`config.mk`:
```
export PLATFORM = ihp-sg13g2
export DESIGN_NAME = agu_pipe
export DESIGN_NICKNAME = d
export VERILOG_FILES = /design/src/rtl/agu_pkg.sv /design/src/rtl/agu_addr_sum.sv /design/src/rtl/agu_pipe.sv
export SDC_FILE = /design/constraint.sdc
export NUM_CORES = 2
export LEC_CHECK = 0
export ABC_AREA = 1
export BUFFER_PORTS_ARGS = -buffer_cell sg13g2_buf_2
export CORE_UTILIZATION = 25
export DETAILED_ROUTE_END_ITERATION = 16
export GPL_ROUTABILITY_DRIVEN = 0
export HOLD_SLACK_MARGIN = 0.15
export PLACE_DENSITY_LB_ADDON = 0.25
export SETUP_SLACK_MARGIN = 0.5
export SLEW_MARGIN = 10
export SYNTH_ARGS = -nofsm -noshare
export SYNTH_HDL_FRONTEND = slang
export SYNTH_SLANG_ARGS = --single-unit
```
`constraint.sdc`:
```
create_clock -name clk -period 3.6 [get_ports clk]
set_input_delay 0.54 -clock clk [delete_from_list [all_inputs] [get_ports clk]]
set_output_delay 0.54 -clock clk [all_outputs]
set_load 0.03 [all_outputs]
```
`src/rtl/agu_pkg.sv`:
```
// Shared types and helpers for the address-generation pipeline.
// Displacement length encoding, scale type, sign-extension and canonical check.
package agu_pkg;

    localparam int MAX_W = 64;

    typedef enum logic [1:0] {
        DISP_NONE,
        DISP_8,
        DISP_16,
        DISP_32
    } disp_len_t;

    typedef logic [1:0] scale_t;

    // Sign-extend the significant low bytes of a raw displacement.
    function automatic logic [MAX_W-1:0] sext_disp(
        input logic [31:0] disp,
        input disp_len_t   len
    );
        logic [MAX_W-1:0] r;
        r = '0;
        unique case (len)
            DISP_8:  r = {{(MAX_W-8){disp[7]}}, disp[7:0]};
            DISP_16: r = {{(MAX_W-16){disp[15]}}, disp[15:0]};
            DISP_32: r = {{(MAX_W-32){disp[31]}}, disp};
            default: r = '0;
        endcase
        return r;
    endfunction

    // Bits [addr_w-1:va_w-1] must all equal the top implemented bit.
    function automatic logic is_canonical(
        input logic [MAX_W-1:0] addr,
        input int               addr_w,
        input int               va_w
    );
        logic ok;
        ok = 1'b1;
        for (int i = 0; i < MAX_W; i++) begin
            if (i >= va_w && i < addr_w && addr[i] != addr[va_w-1])
                ok = 1'b0;
        end
        return ok;
    endfunction

endpackage

```
`src/rtl/agu_addr_sum.sv`:
```
// One-slot effective-address adder with 32-bit truncation and canonical check.
// Ports: mask/addr32 controls, base/scaled/disp operands in; addr/fault out.
module agu_addr_sum
    import agu_pkg::*;
#(
    parameter int ADDR_W = 64,
    parameter int VA_W   = 48
) (
    input  logic              mask,
    input  logic              addr32,
    input  logic [ADDR_W-1:0] base,
    input  logic [ADDR_W-1:0] scaled,
    input  logic [ADDR_W-1:0] disp,
    output logic [ADDR_W-1:0] addr,
    output logic              fault
);

    logic [ADDR_W-1:0] sum;
    logic [MAX_W-1:0]  wide;

    assign sum = base + scaled + disp;

    always_comb begin
        wide = '0;
        wide[ADDR_W-1:0] = sum;
    end

    always_comb begin
        addr  = '0;
        fault = 1'b0;
        if (mask) begin
            addr = sum;
            if (addr32) begin
                for (int b = 32; b < ADDR_W; b++)
                    addr[b] = 1'b0;
            end else begin
                fault = !is_canonical(wide, ADDR_W, VA_W);
            end
        end
    end

endmodule

```
`src/rtl/agu_pipe.sv`:
```
// Two-stage elastic address-generation pipeline (operand scale / add+check).
// Ports: clk, async active-low reset, flush; in_* valid/ready request; out_* result.
module agu_pipe
    import agu_pkg::*;
#(
    parameter int ADDR_W  = 64,
    parameter int VA_W    = 48,
    parameter int NUM_OPS = 3,
    parameter int TAG_W   = 16
) (
    input  logic                            clk,
    input  logic                            reset,
    input  logic                            flush,
    input  logic                            in_valid,
    output logic                            in_ready,
    input  logic [NUM_OPS-1:0]              in_mem_mask,
    input  logic [NUM_OPS-1:0][ADDR_W-1:0]  in_base,
    input  logic [NUM_OPS-1:0][ADDR_W-1:0]  in_index,
    input  logic [NUM_OPS-1:0]              in_index_valid,
    input  scale_t [NUM_OPS-1:0]            in_scale,
    input  logic [31:0]                     in_disp,
    input  logic [1:0]                      in_disp_len,
    input  logic                            in_addr32,
    input  logic [ADDR_W-1:0]               in_rip,
    input  logic [TAG_W-1:0]                in_tag,
    output logic                            out_valid,
    input  logic                            out_ready,
    output logic [NUM_OPS-1:0][ADDR_W-1:0]  out_addr,
    output logic [NUM_OPS-1:0]              out_mem_mask,
    output logic [NUM_OPS-1:0]              out_fault,
    output logic [ADDR_W-1:0]               out_rip,
    output logic [TAG_W-1:0]                out_tag
);

    logic                           s1_valid;
    logic                           s2_valid;
    logic [NUM_OPS-1:0][ADDR_W-1:0] s1_base;
    logic [NUM_OPS-1:0][ADDR_W-1:0] s1_scaled;
    logic [ADDR_W-1:0]              s1_disp;
    logic [NUM_OPS-1:0]             s1_mask;
    logic                           s1_addr32;
    logic [ADDR_W-1:0]              s1_rip;
    logic [TAG_W-1:0]               s1_tag;

    logic [NUM_OPS-1:0][ADDR_W-1:0] scaled;
    logic [MAX_W-1:0]               disp_ext;
    logic [NUM_OPS-1:0][ADDR_W-1:0] sum_addr;
    logic [NUM_OPS-1:0]             sum_fault;
    logic                           accept;
    logic                           s2_load;

    // S2 frees up when empty or when its result is taken this cycle.
    assign s2_load   = s1_valid && (!s2_valid || out_ready);
    assign in_ready  = !s1_valid || s2_load;
    assign accept    = in_valid && in_ready;
    assign out_valid = s2_valid;

    assign disp_ext = sext_disp(in_disp, disp_len_t'(in_disp_len));

    always_comb begin
        scaled = '0;
        for (int i = 0; i < NUM_OPS; i++) begin
            if (in_index_valid[i])
                scaled[i] = in_index[i] << in_scale[i];
        end
    end

    always_ff @(posedge clk or negedge reset) begin
        if (!reset) begin
            s1_valid <= 1'b0;
            s2_valid <= 1'b0;
        end else if (flush) begin
            s1_valid <= 1'b0;
            s2_valid <= 1'b0;
        end else begin
            if (accept)
                s1_valid <= 1'b1;
            else if (s2_load)
                s1_valid <= 1'b0;
            if (s2_load)
                s2_valid <= 1'b1;
            else if (out_ready)
                s2_valid <= 1'b0;
        end
    end

    // Data may load under flush; the cleared valid makes it harmless.
    always_ff @(posedge clk or negedge reset) begin
        if (!reset) begin
            s1_base   <= '0;
            s1_scaled <= '0;
            s1_disp   <= '0;
            s1_mask   <= '0;
            s1_addr32 <= 1'b0;
            s1_rip    <= '0;
            s1_tag    <= '0;
        end else if (accept) begin
            s1_base   <= in_base;
            s1_scaled <= scaled;
            s1_disp   <= disp_ext[ADDR_W-1:0];
            s1_mask   <= in_mem_mask;
            s1_addr32 <= in_addr32;
            s1_rip    <= in_rip;
            s1_tag    <= in_tag;
        end
    end

    for (genvar g = 0; g < NUM_OPS; g++) begin : g_slot
        agu_addr_sum #(
            .ADDR_W (ADDR_W),
            .VA_W   (VA_W)
        ) u_sum (
            .mask   (s1_mask[g]),
            .addr32 (s1_addr32),
            .base   (s1_base[g]),
            .scaled (s1_scaled[g]),
            .disp   (s1_disp),
            .addr   (sum_addr[g]),
            .fault  (sum_fault[g])
        );
    end

    always_ff @(posedge clk or negedge reset) begin
        if (!reset) begin
            out_addr     <= '0;
            out_fault    <= '0;
            out_mem_mask <= '0;
            out_rip      <= '0;
            out_tag      <= '0;
        end else if (s2_load) begin
            out_addr     <= sum_addr;
            out_fault    <= sum_fault;
            out_mem_mask <= s1_mask;
            out_rip      <= s1_rip;
            out_tag      <= s1_tag;
        end
    end

endmodule

```
`ihp-sg13g2_excerpts/config.mk`:
```
# Some lines of ihp-sg13g2/config.mk
# The design's config.mk overrides what is set with ?=.
export DONT_USE_CELLS += \
sg13g2_lgcp_1 \
sg13g2_sighold \
sg13g2_slgcp_1 \
sg13g2_dfrbp_2
export MIN_ROUTING_LAYER    ?= Metal2
export MAX_ROUTING_LAYER    ?= Metal5
```
`ihp-sg13g2_excerpts/tech.lef`:
```
# Some lines of ihp-sg13g2/lef/sg13g2_tech.lef
LAYER Metal1
  TYPE ROUTING ;
  DIRECTION HORIZONTAL ;
  PITCH 0.42 ;
  WIDTH 0.16 ;
END Metal1
LAYER Metal2
  TYPE ROUTING ;
  DIRECTION VERTICAL ;
  PITCH 0.48 ;
  WIDTH 0.20 ;
END Metal2
LAYER Metal3
  TYPE ROUTING ;
  DIRECTION HORIZONTAL ;
  PITCH 0.42 ;
  WIDTH 0.20 ;
END Metal3
LAYER Metal4
  TYPE ROUTING ;
  DIRECTION VERTICAL ;
  PITCH 0.48 ;
  WIDTH 0.20 ;
END Metal4
LAYER Metal5
  TYPE ROUTING ;
  DIRECTION HORIZONTAL ;
  PITCH 0.42 ;
  WIDTH 0.20 ;
END Metal5
# Some lines of ihp-sg13g2/lef/sg13g2_stdcell.lef
SITE CoreSite
  CLASS CORE ;
  SIZE 0.48 BY 3.78 ;
END CoreSite
```
`ihp-sg13g2_excerpts/setRC.tcl`:
```
# Some lines of ihp-sg13g2/setRC.tcl
# kohm/um and pF/um, for estimates until the routed wires are extracted.
set_layer_rc -layer Metal2 -resistance 2.53519E-03 -capacitance 1.69121E-04
set_layer_rc -layer Metal3 -resistance 1.54329E-03 -capacitance 1.82832E-04
set_layer_rc -layer Metal4 -resistance 6.31424E-04 -capacitance 1.66454E-04
set_layer_rc -layer Metal5 -resistance 6.84051E-04 -capacitance 8.57431E-05
set_wire_rc -signal -resistance 2.07259E-03 -capacitance 1.73072E-04
set_wire_rc -clock -resistance 2.48603E-03 -capacitance 1.44812E-04
```
`ihp-sg13g2_excerpts/cells.lib`:
```
/* Parts of the Liberty data used for synthesis and timing (excerpt, values as in the source).
   Cells: for some kinds of gate, the type with the most instances after synthesis. It also covers
   part of the worst setup path after layout. Some of that path's arcs have their delay table, with
   only the index points near the path's slews and loads. Where several tables fit an arc's edges,
   the slowest sets its delay; tables that set no delay on this path are left out. Other cells,
   attributes and tables are omitted. */
/* ihp-sg13g2/lib/sg13g2_stdcell_typ_1p20V_25C.lib */
library (sg13g2_stdcell_typ_1p20V_25C) {
  delay_model : table_lookup;
  capacitive_load_unit (1,pf);
  leakage_power_unit : "1pW";
  time_unit : "1ns";
  voltage_unit : "1V";
  nom_temperature : 25;
  nom_voltage : 1.2;
  operating_conditions (sg13g2_stdcell_typ_1p20V_25C) {
    process : 1;
    temperature : 25;
    voltage : 1.2;
  }
  lu_table_template (TIMING_DELAY_7x7ds1) {
    variable_1 : input_net_transition;
    variable_2 : total_output_net_capacitance;
  }
  cell (sg13g2_a21oi_1) {
    area : 9.072;
    cell_leakage_power : 114.477;
    pin (Y) {
      direction : "output";
      function : "!((A1*A2)+B1)";
    }
    pin (A1) {
      direction : "input";
      capacitance : 0.00301392;
    }
    pin (A2) {
      direction : "input";
      capacitance : 0.00304949;
    }
    pin (B1) {
      direction : "input";
      capacitance : 0.00287829;
    }
  }
  cell (sg13g2_a21oi_2) {
    area : 14.5152;
    pin (Y) {
      direction : "output";
      function : "!((A1*A2)+B1)";
      timing () {
        related_pin : "B1";
        timing_sense : negative_unate;
        timing_type : combinational;
        when : "(A1 * !A2)";
        cell_fall (TIMING_DELAY_7x7ds1) {
          index_1 ("0.0186, 0.0966");
          index_2 ("0.001, 0.0468");
          values ( \
            "0.0200406, 0.0739098", \
            "0.0394624, 0.119988" \
          );
        }
      }
    }
    pin (A1) {
      direction : "input";
      capacitance : 0.00581304;
    }
    pin (A2) {
      direction : "input";
      capacitance : 0.00608028;
    }
    pin (B1) {
      direction : "input";
      capacitance : 0.00564011;
    }
  }
  cell (sg13g2_buf_1) {
    area : 7.2576;
    pin (X) {
      direction : "output";
      function : "A";
      timing () {
        related_pin : "A";
        timing_sense : positive_unate;
        timing_type : combinational;
        cell_rise (TIMING_DELAY_7x7ds1) {
          index_1 ("0.0186, 0.0966");
          index_2 ("0.001, 0.0234, 0.039");
          values ( \
            "0.0497009, 0.115315, 0.158891", \
            "0.0829743, 0.149228, 0.192875" \
          );
        }
      }
    }
    pin (A) {
      direction : "input";
      capacitance : 0.00226339;
    }
  }
  cell (sg13g2_dfrbpq_1) {
    area : 48.9888;
    cell_leakage_power : 510.516;
    pin (Q) {
      direction : "output";
      function : "IQ";
    }
    pin (CLK) {
      direction : "input";
      capacitance : 0.00276968;
    }
    pin (D) {
      direction : "input";
      capacitance : 0.00141962;
    }
    pin (RESET_B) {
      direction : "input";
      capacitance : 0.00508666;
    }
    ff (IQ,IQN) {
      clear : "RESET_B'";
      clocked_on : "CLK";
      next_state : "D";
    }
  }
  cell (sg13g2_dfrbpq_2) {
    area : 50.8032;
    pin (Q) {
      direction : "output";
      function : "IQ";
      timing () {
        related_pin : "CLK";
        timing_sense : non_unate;
        timing_type : rising_edge;
        cell_rise (TIMING_DELAY_7x7ds1) {
          index_1 ("0.0186, 0.0966");
          index_2 ("0.001, 0.0468, 0.078");
          values ( \
            "0.167479, 0.239245, 0.282804", \
            "0.205028, 0.276785, 0.320311" \
          );
        }
      }
    }
    pin (CLK) {
      direction : "input";
      capacitance : 0.00277906;
    }
    pin (D) {
      direction : "input";
      capacitance : 0.00142328;
    }
    pin (RESET_B) {
      direction : "input";
      capacitance : 0.00513072;
    }
    ff (IQ,IQN) {
      clear : "RESET_B'";
      clocked_on : "CLK";
      next_state : "D";
    }
  }
  cell (sg13g2_inv_1) {
    area : 5.4432;
    cell_leakage_power : 63.0032;
    pin (Y) {
      direction : "output";
      function : "!(A)";
    }
    pin (A) {
      direction : "input";
      capacitance : 0.00286745;
    }
  }
  cell (sg13g2_inv_8) {
    area : 18.144;
    pin (Y) {
      direction : "output";
      function : "!(A)";
      timing () {
        related_pin : "A";
        timing_sense : negative_unate;
        timing_type : combinational;
        cell_fall (TIMING_DELAY_7x7ds1) {
          index_1 ("0.0186, 0.0966");
          index_2 ("0.001, 0.1872");
          values ( \
            "0.0159371, 0.0723144", \
            "0.0310848, 0.117886" \
          );
        }
      }
    }
    pin (A) {
      direction : "input";
      capacitance : 0.0224507;
    }
  }
  cell (sg13g2_nand2_1) {
    area : 7.2576;
    cell_leakage_power : 81.2456;
    pin (Y) {
      direction : "output";
      function : "!(A*B)";
    }
    pin (A) {
      direction : "input";
      capacitance : 0.00288593;
    }
    pin (B) {
      direction : "input";
      capacitance : 0.00297812;
    }
  }
  cell (sg13g2_o21ai_1) {
    area : 9.072;
    pin (Y) {
      direction : "output";
      function : "!((A1+A2)*B1)";
      timing () {
        related_pin : "A1";
        timing_sense : negative_unate;
        timing_type : combinational;
        cell_rise (TIMING_DELAY_7x7ds1) {
          index_1 ("0.0186, 0.0966");
          index_2 ("0.001, 0.0234");
          values ( \
            "0.0668415, 0.223627", \
            "0.0953483, 0.256032" \
          );
        }
      }
    }
    pin (A1) {
      direction : "input";
      capacitance : 0.00337155;
    }
    pin (A2) {
      direction : "input";
      capacitance : 0.0033406;
    }
    pin (B1) {
      direction : "input";
      capacitance : 0.00320963;
    }
  }
}
```
Yosys cells after proc, flatten, opt, wreduce, memory -nomap -nowiden
Index checks and enable logic that the tools add are counted.
Operators by class
  add/sub/neg operators: 6
  equality and inequality tests: 51
  shift-type cells: 3
  muxes and demuxes: 76
  reduce and logical (&&, ||, !) cells: 11
Operator list (number)
  $add 64x64->64: 6
  $mux 64: 6
  $pmux 64 s3: 1
  $shl 64x2->64: 3
  $mux 32: 3
  $mux 1: 66
  $ne 1x1->1: 48
  $reduce_bool 3->1: 2
  $logic_not 1->1: 5
  $eq 2x2->1 const B: 2
  $eq 2x1->1 const B: 1
  $logic_and 1x1->1: 2
  $logic_or 1x1->1: 2
Storage, ports and cells
  register bits: 812
  input port bits: 516
  output and inout port bits: 280
  word-level logic and storage cells: 167

Longest topological paths before layout
  depth in word-level cells: 24
  mapped depth: 53
  depth with buffers taken out: 53

By module
A second synthesis with hierarchy kept.
Unflattened totals
  cells, all modules: 7298
  area, all modules: 98314.7 µm²
By module, submodules not included
  agu_pipe: times used 1, cells an instance 4058, area an instance 68704.1 µm², seq. area each 38211.3 µm²
  agu_addr_sum: times used 3, cells an instance 1080, area an instance 9870.2 µm², seq. area each 0.0 µm²

Least setup slack after synthesis
Ideal clock, no wire load.
  path kind: reg-to-reg
  from: register s1_disp[0]
  to: register out_fault[2]
  library setup time: 118 ps
  arrival time: 2993 ps
  data required time: 3482 ps
  path slack: 489 ps
  stages on the path, launching flop included: 48
  path buffers: 2
  period minus slack after synthesis: 3111 ps
  path through: dfrbpq_1 > buf_16 > inv_8 > o21ai_1 > nand2_2 > o21ai_1 > buf_4 > nand2_2 > nand2_2 > nand2_2 > nand2_2 > nand3_1 > nand2_2 > nand3_1 > nand2_2 > nand2_2 > nand2_2 > nand2_1 > [12 not listed] > nand2_1 > nand3_1 > nand2_2 > nand2_1 > nand2_2 > nand2_1 > nand2_2 > nand2_1 > nand2_2 > xor2_1 > nor2b_1 > nand2_2 > nor2_2 > nand3_1 > nand2_2 > nand2_2 > nand2_2 > nand2_2
On the way
  word-level cells in the longest chain between the ends: 23
  elaborated cells on any way between the ends: 38
  classes of those cells: add/sub (1); eq/ne (16); mux (20); reduce/logical (1)
Ends and longest elaborated chain
  start, declared: line agu_pipe.sv:39  | logic [ADDR_W-1:0] s1_disp;
  start signal, assigned: line agu_pipe.sv:100  | s1_disp <= disp_ext[ADDR_W-1:0];
  $add 64x64->64 *: line agu_addr_sum.sv:21  | assign sum = base + scaled + disp;
  $ne 1x1->1: line agu_pkg.sv:41  | if (i >= va_w && i < addr_w && addr[i] != addr[va_w-1])
  $mux 1 (15 in series): line agu_pkg.sv:41
  $mux 1 *: line agu_pkg.sv:41
  $mux 1 *: line agu_addr_sum.sv:33  | if (addr32) begin
  $mux 1 *: line agu_addr_sum.sv:31  | if (mask) begin
  $logic_not 1->1 *: line agu_addr_sum.sv:37  | fault = !is_canonical(wide, ADDR_W, VA_W);
  $mux 1 *: line agu_addr_sum.sv:33
  $mux 1 *: line agu_addr_sum.sv:31
  end signal, assigned: line agu_pipe.sv:132  | out_fault <= sum_fault;
  end, declared: line agu_pipe.sv:30  | output logic [NUM_OPS-1:0] out_fault,
Every way passes the cells marked *; elsewhere a longest branch is shown, timed or not. The select of a mux whose other input is x is not followed.
A chain may end at the register's enable or synchronous reset.

Worst setup path in the final report
  from: register s1_disp[0]
  to: register out_addr[65] (netlist bit)
On the way
  word-level cells in the longest chain between the ends: 2
Ends and longest elaborated chain
  $add 64x64->64: line agu_addr_sum.sv:21
  $mux 64: line agu_addr_sum.sv:31
  end signal, assigned: line agu_pipe.sv:131  | out_addr <= sum_addr;
  end, declared: line agu_pipe.sv:28  | output logic [NUM_OPS-1:0][ADDR_W-1:0] out_addr,
No other way between the ends.

The excerpt's cells in the synthesized netlist
Instances and area
  nand2_1: number 917, total area 6655.2 µm²
  inv_1: number 859, total area 4675.7 µm²
  dfrbpq_1: number 780, total area 38211.3 µm²
  a21oi_1: number 775, total area 7030.8 µm²
  o21ai_1: number 567, total area 5143.8 µm²
  buf_1: number 296, total area 2148.2 µm²
  inv_8: number 1, total area 18.1 µm²
  other types (29): number 2493, total area 26226.8 µm²
  total: number 6688, total area 90110.0 µm²

Slew, load and delay along the final worst setup path
Loads are pin plus wire capacitance. Wire resistance can move a delay away from a plain table lookup.
Start of the path
  path kind: reg-to-reg
  clock arrival at the launching flip-flop: 0.3849 ns
Arcs
  dfrbpq_2: arc CLK to Q, edge in and out rise to rise, input wire delay 0.0000 ns, slew at the input 0.0255 ns, output load 0.0260 pF, arc delay 0.2099 ns, arrival at the output 0.5948 ns
  inv_8: arc A to Y, edge in and out rise to fall, input wire delay 0.0003 ns, slew at the input 0.0643 ns, output load 0.0206 pF, arc delay 0.0325 ns, arrival at the output 0.6275 ns
  o21ai_1: arc A1 to Y, edge in and out fall to rise, input wire delay 0.0004 ns, slew at the input 0.0212 ns, output load 0.0164 pF, arc delay 0.1756 ns, arrival at the output 0.8035 ns
  buf_2: arc A to X, edge in and out rise to rise, input wire delay 0.0002 ns, slew at the input 0.1897 ns, output load 0.0141 pF, arc delay 0.1422 ns, arrival at the output 0.9459 ns
  buf_1: arc A to X, edge in and out rise to rise, input wire delay 0.0003 ns, slew at the input 0.0454 ns, output load 0.0032 pF, arc delay 0.0677 ns, arrival at the output 1.0140 ns
  buf_2: arc A to X, edge in and out rise to rise, input wire delay 0.0000 ns, slew at the input 0.0242 ns, output load 0.0118 pF, arc delay 0.0752 ns, arrival at the output 1.0892 ns
  buf_1: arc A to X, edge in and out rise to rise, input wire delay 0.0003 ns, slew at the input 0.0349 ns, output load 0.0035 pF, arc delay 0.0639 ns, arrival at the output 1.1534 ns
  buf_1: arc A to X, edge in and out rise to rise, input wire delay 0.0000 ns, slew at the input 0.0246 ns, output load 0.0072 pF, arc delay 0.0703 ns, arrival at the output 1.2237 ns
  buf_1: arc A to X, edge in and out rise to rise, input wire delay 0.0001 ns, slew at the input 0.0381 ns, output load 0.0064 pF, arc delay 0.0739 ns, arrival at the output 1.2977 ns
  buf_1: arc A to X, edge in and out rise to rise, input wire delay 0.0001 ns, slew at the input 0.0356 ns, output load 0.0074 pF, arc delay 0.0758 ns, arrival at the output 1.3736 ns
  buf_1: arc A to X, edge in and out rise to rise, input wire delay 0.0001 ns, slew at the input 0.0395 ns, output load 0.0076 pF, arc delay 0.0781 ns, arrival at the output 1.4517 ns
  buf_2: arc A to X, edge in and out rise to rise, input wire delay 0.0001 ns, slew at the input 0.0404 ns, output load 0.0092 pF, arc delay 0.0792 ns, arrival at the output 1.5310 ns
  [29 not listed]
  buf_1: arc A to X, edge in and out rise to rise, input wire delay 0.0000 ns, slew at the input 0.0318 ns, output load 0.0046 pF, arc delay 0.0658 ns, arrival at the output 3.6033 ns
  buf_1: arc A to X, edge in and out rise to rise, input wire delay 0.0000 ns, slew at the input 0.0285 ns, output load 0.0043 pF, arc delay 0.0636 ns, arrival at the output 3.6669 ns
  buf_2: arc A to X, edge in and out rise to rise, input wire delay 0.0000 ns, slew at the input 0.0274 ns, output load 0.0111 pF, arc delay 0.0757 ns, arrival at the output 3.7426 ns
  buf_1: arc A to X, edge in and out rise to rise, input wire delay 0.0002 ns, slew at the input 0.0337 ns, output load 0.0046 pF, arc delay 0.0668 ns, arrival at the output 3.8096 ns
  buf_2: arc A to X, edge in and out rise to rise, input wire delay 0.0000 ns, slew at the input 0.0288 ns, output load 0.0105 pF, arc delay 0.0755 ns, arrival at the output 3.8852 ns
  buf_2: arc A to X, edge in and out rise to rise, input wire delay 0.0002 ns, slew at the input 0.0327 ns, output load 0.0059 pF, arc delay 0.0703 ns, arrival at the output 3.9558 ns
  buf_1: arc A to X, edge in and out rise to rise, input wire delay 0.0001 ns, slew at the input 0.0245 ns, output load 0.0038 pF, arc delay 0.0603 ns, arrival at the output 4.0161 ns
  buf_1: arc A to X, edge in and out rise to rise, input wire delay 0.0000 ns, slew at the input 0.0252 ns, output load 0.0033 pF, arc delay 0.0592 ns, arrival at the output 4.0754 ns
  buf_2: arc A to X, edge in and out rise to rise, input wire delay 0.0000 ns, slew at the input 0.0235 ns, output load 0.0113 pF, arc delay 0.0741 ns, arrival at the output 4.1495 ns
  a21oi_2: arc B1 to Y, edge in and out rise to fall, input wire delay 0.0002 ns, slew at the input 0.0339 ns, output load 0.0084 pF, arc delay 0.0333 ns, arrival at the output 4.1830 ns
  nor3_2: arc C to Y, edge in and out fall to rise, input wire delay 0.0001 ns, slew at the input 0.0518 ns, output load 0.0142 pF, arc delay 0.1167 ns, arrival at the output 4.2998 ns
  a21o_1: arc B1 to X, edge in and out rise to rise, input wire delay 0.0003 ns, slew at the input 0.1334 ns, output load 0.0028 pF, arc delay 0.1027 ns, arrival at the output 4.4029 ns
End of the path
  arrival time: 4.4029 ns
  data required time: 3.8723 ns
  path slack: -0.5306 ns

==> impl_metrics.tcl <==
set metrics [dict create \
    place.detailed.hpwl_mm 250 \
    synthesis.nets 7204 \
    final_cells 8475 \
    die_area_um2 404000 \
    fanout_violations 1 \
    timing_worst_setup_path_type "flip-flop to flip-flop" \
    final_hold_viol_count 0 \
    finalSetupViolations 17 \
    fin_crit_ns 4.13 \
    worst_setup_path_start_kind "flip-flop" \
    place_ws_ns -0.00243 \
    effective_utilization_at_floorplan_pct 25.1 \
    vias 49500 \
    clkSinkCount 780 \
    multi_input_area_um2 44600 \
    yosysUniqueCellTypes 36 \
    layout-drive-gt1-share_pct 18.6 \
    grt.total_usage_pct 9.24 \
    finalClockSkew_ns 0.0219 \
    drt_first_pass_iters 5 \
    final_max_slew_viol_count 0 \
    post_synthesis_average_cell_area_um2 13.5 \
    via_per_instance_ratio 5.84 \
    post_dp_cell_area_um2 99000 \
    antenna_found_initial 37 \
    netlist_area_um2 90100 \
    drt_iter0_markers 2512 \
    rsz_0062_raised_after_global_routing "true" \
    worstPathMaxFanout 4 \
    grt_max_degree 17 \
    synth_sequential_area_ratio_pct 42.4 \
    layout_setup_ws_ns -0.531 \
    crit_path_top_delay_cell "dfrbpq_2" \
    timing.hold.worst.class "flip-flop to flip-flop" \
    routed_wire_length_per_instance_um 35.5 \
    insertion_delay_ns 0.40 \
    timing.critical_path.mode_cell "buf_1" \
    die_y_um 635 \
    final_common_cell "buf_1" \
    post_synth_inst_count 6688 \
    final_routed_drc_violation_total 0 \
    placed_cells 7748 \
    synthToLayoutAreaGrowth_pct 22.2 \
    h-tree-depth 4 \
    timing.critical_path.required_ns 3.87 \
    global_route_wire_length_before_repair_mm 415 \
    layout.cells.most_common_list "1025 x buf_1, 923 x buf_2, 855 x inv_1, 841 x nand2_1, 762 x a21oi_1" \
    drt.antenna.violating_nets 0 \
    min_period_over_period_pct 115 \
    ctsLongestPathBuffers 3 \
    power.density_nw_per_um2 313 \
    well_tap_count 0 \
    grt_pass1_vias 50900 \
    placement_rows 158 \
    final.fill_count 24300 \
    end_kind "flip-flop" \
    finalNetCount 8972 \
    worst_path_largest_cell_delay_ns 0.21 \
    placement.io_buffers 795 \
    io-pin-count 796 \
    worst_setup_hold_path_clk_slew_ns 0.03 \
    synthesis.yosys.warnings 1 \
    cp.arrival_ns 4.40 \
    overall_die_width_um 635 \
    finalWirelength_mm 301 \
    clock_tree_root_driver_cell "buf_16" \
    max_clock_freq_mhz 242 \
    finish.instance_area_um2 110000 \
    failed_checks "max-fanout violations, negative setup slack" \
    drv.max_cap_violation_count 0 \
    power.static_leakage_nw 16000 \
    vdd_ir_drop_max_mv 9.42 \
    cts-buffers-inserted 115 \
    grt_remaining_overflow 0 \
    max_slew.worst_pin.slew_ns 0.681 \
    ys_seq_elements 780 \
    fin_hold_ws_ns 0.289 \
    max_slew_margin_pct 72.8 \
    regArea_um2 38300 \
    cts_tree "done" \
    design.core.area_um2 358000 \
    outcome "finished, violations left" \
    setup_total_negative_slack_ns -4.13 \
]
-- power by group --
part | total (W) | internal [W] | switching (W)
Combinational | 0.0121 | 0.00483 | 0.00728
Clock | 0.00811 | 0.00520 | 0.00290
Sequential | 0.0143 | 0.0135 | 0.000812
-- per-stage QoR --
step           power [W]  util (%)
2_1_floorplan     0.0212         -
6_report          0.0345      30.7
3_5_place_dp      0.0249      27.6
3_3_place_gp      0.0249      27.6
5_1_grt           0.0363      30.7
4_1_cts           0.0339      30.3
-- kinds of logic after synthesis --
family                    count (synthesis)  share of synthesized area [%]
and+or+nand+nor                        2589                           23.8
xor gates and xnor gates                426                           6.86
DFF                                     780                           42.4
buffers and inverters                  1211                           8.53
muxes                                    79                           1.59
AOI/OAI and AO/OA                      1603                           16.8
-- sequential cells by signal (all words and copies together), names as in the netlist --
signal	count
s1_valid	1
out_rip	64
s1_disp	32
s1_mask	3
s1_base	192
out_fault	3
s1_addr32	1
out_mem_mask	3
s1_scaled	192
out_addr	192
out_tag	16
s1_tag	16
out_valid	1
s1_rip	64
-- worst paths after layout --
check                                              from                       end  slack (ns)  depth (start not counted)
worst max-delay path             s1_disp[0]$_DFFE_PN0P_  out_addr[65]$_DFFE_PN0P_       -0.53                         52
worst min-delay path            out_rip[47]$_DFFE_PN0P_   out_rip[47]$_DFFE_PN0P_        0.29                          2
worst max register to register   s1_disp[0]$_DFFE_PN0P_  out_addr[65]$_DFFE_PN0P_       -0.53                         52
worst min register to register  out_rip[47]$_DFFE_PN0P_   out_rip[47]$_DFFE_PN0P_        0.29                          2
max in group asynchronous                         reset   s1_base[17]$_DFFE_PN0P_        1.89                          5
min in group asynchronous                         reset   s1_base[83]$_DFFE_PN0P_        0.82                          2
-- worst max-delay path, delay by kind of cell (launching register included) --
family,cells,cell delay (ns)
AO/OA/AOI/OAI,3,0.31
flip-flops,1,0.21
AND/OR/NAND/NOR,1,0.12
buffers and inverters,48,3.37
-- metal layers --
layer / GRT usage, % / up-vias / part of all wire [%] / wire [µm]
Metal1: - / 25500 / - / -
Metal2: 19.0 / 22800 / 45 / 136000
Metal3: 17.4 / 1103 / 51 / 153000
Metal4: 0.599 / 80 / 3.6 / 10800
Metal5: 0 / - / 0.18 / 540
-- synthesized netlist by cell type, drive strengths merged --
cell type  count  area [µm²]
and3           1        12.7
xnor2        234        3400
or2            1        9.07
dfrbpq       780       38200
nor2         692        5080
nand3b         3        38.1
nor2b        259        2520
nor3          16         145
inv          878        4870
nand2b       219        2130
nand3        158        1430
a21oi        775        7030
a22oi        202        2190
nand2       1175        9460
a21o          36         457
nor4           4        43.5
buf          333        2820
mux2          79        1440
nand4          3        32.7
o21ai        567        5140
and2          58         526
xor2         192        2790
a221oi        23         334
-- cell type report --
type / instances / area share [%]
clock inverter: 3 / 0.0165
timing repair buffer: 1984 / 15.0
multi-input combinational: 4697 / 40.5
antenna: 4 / 0.0198
inverter: 878 / 4.43
clock buffer: 129 / 5.31
sequential: 780 / 34.7
-- what timing repair did --
action / 4_1_cts / 5_1_grt
hold endpoints to repair: 9 / 5
gates resized for setup: 67 / 188
setup buffers: 461 / 117
endpoints found under the setup margin: 47 / 77
pin swaps: 46 / 64
hold buffers: 8 / 5
(Power assumes the default switching activity.)
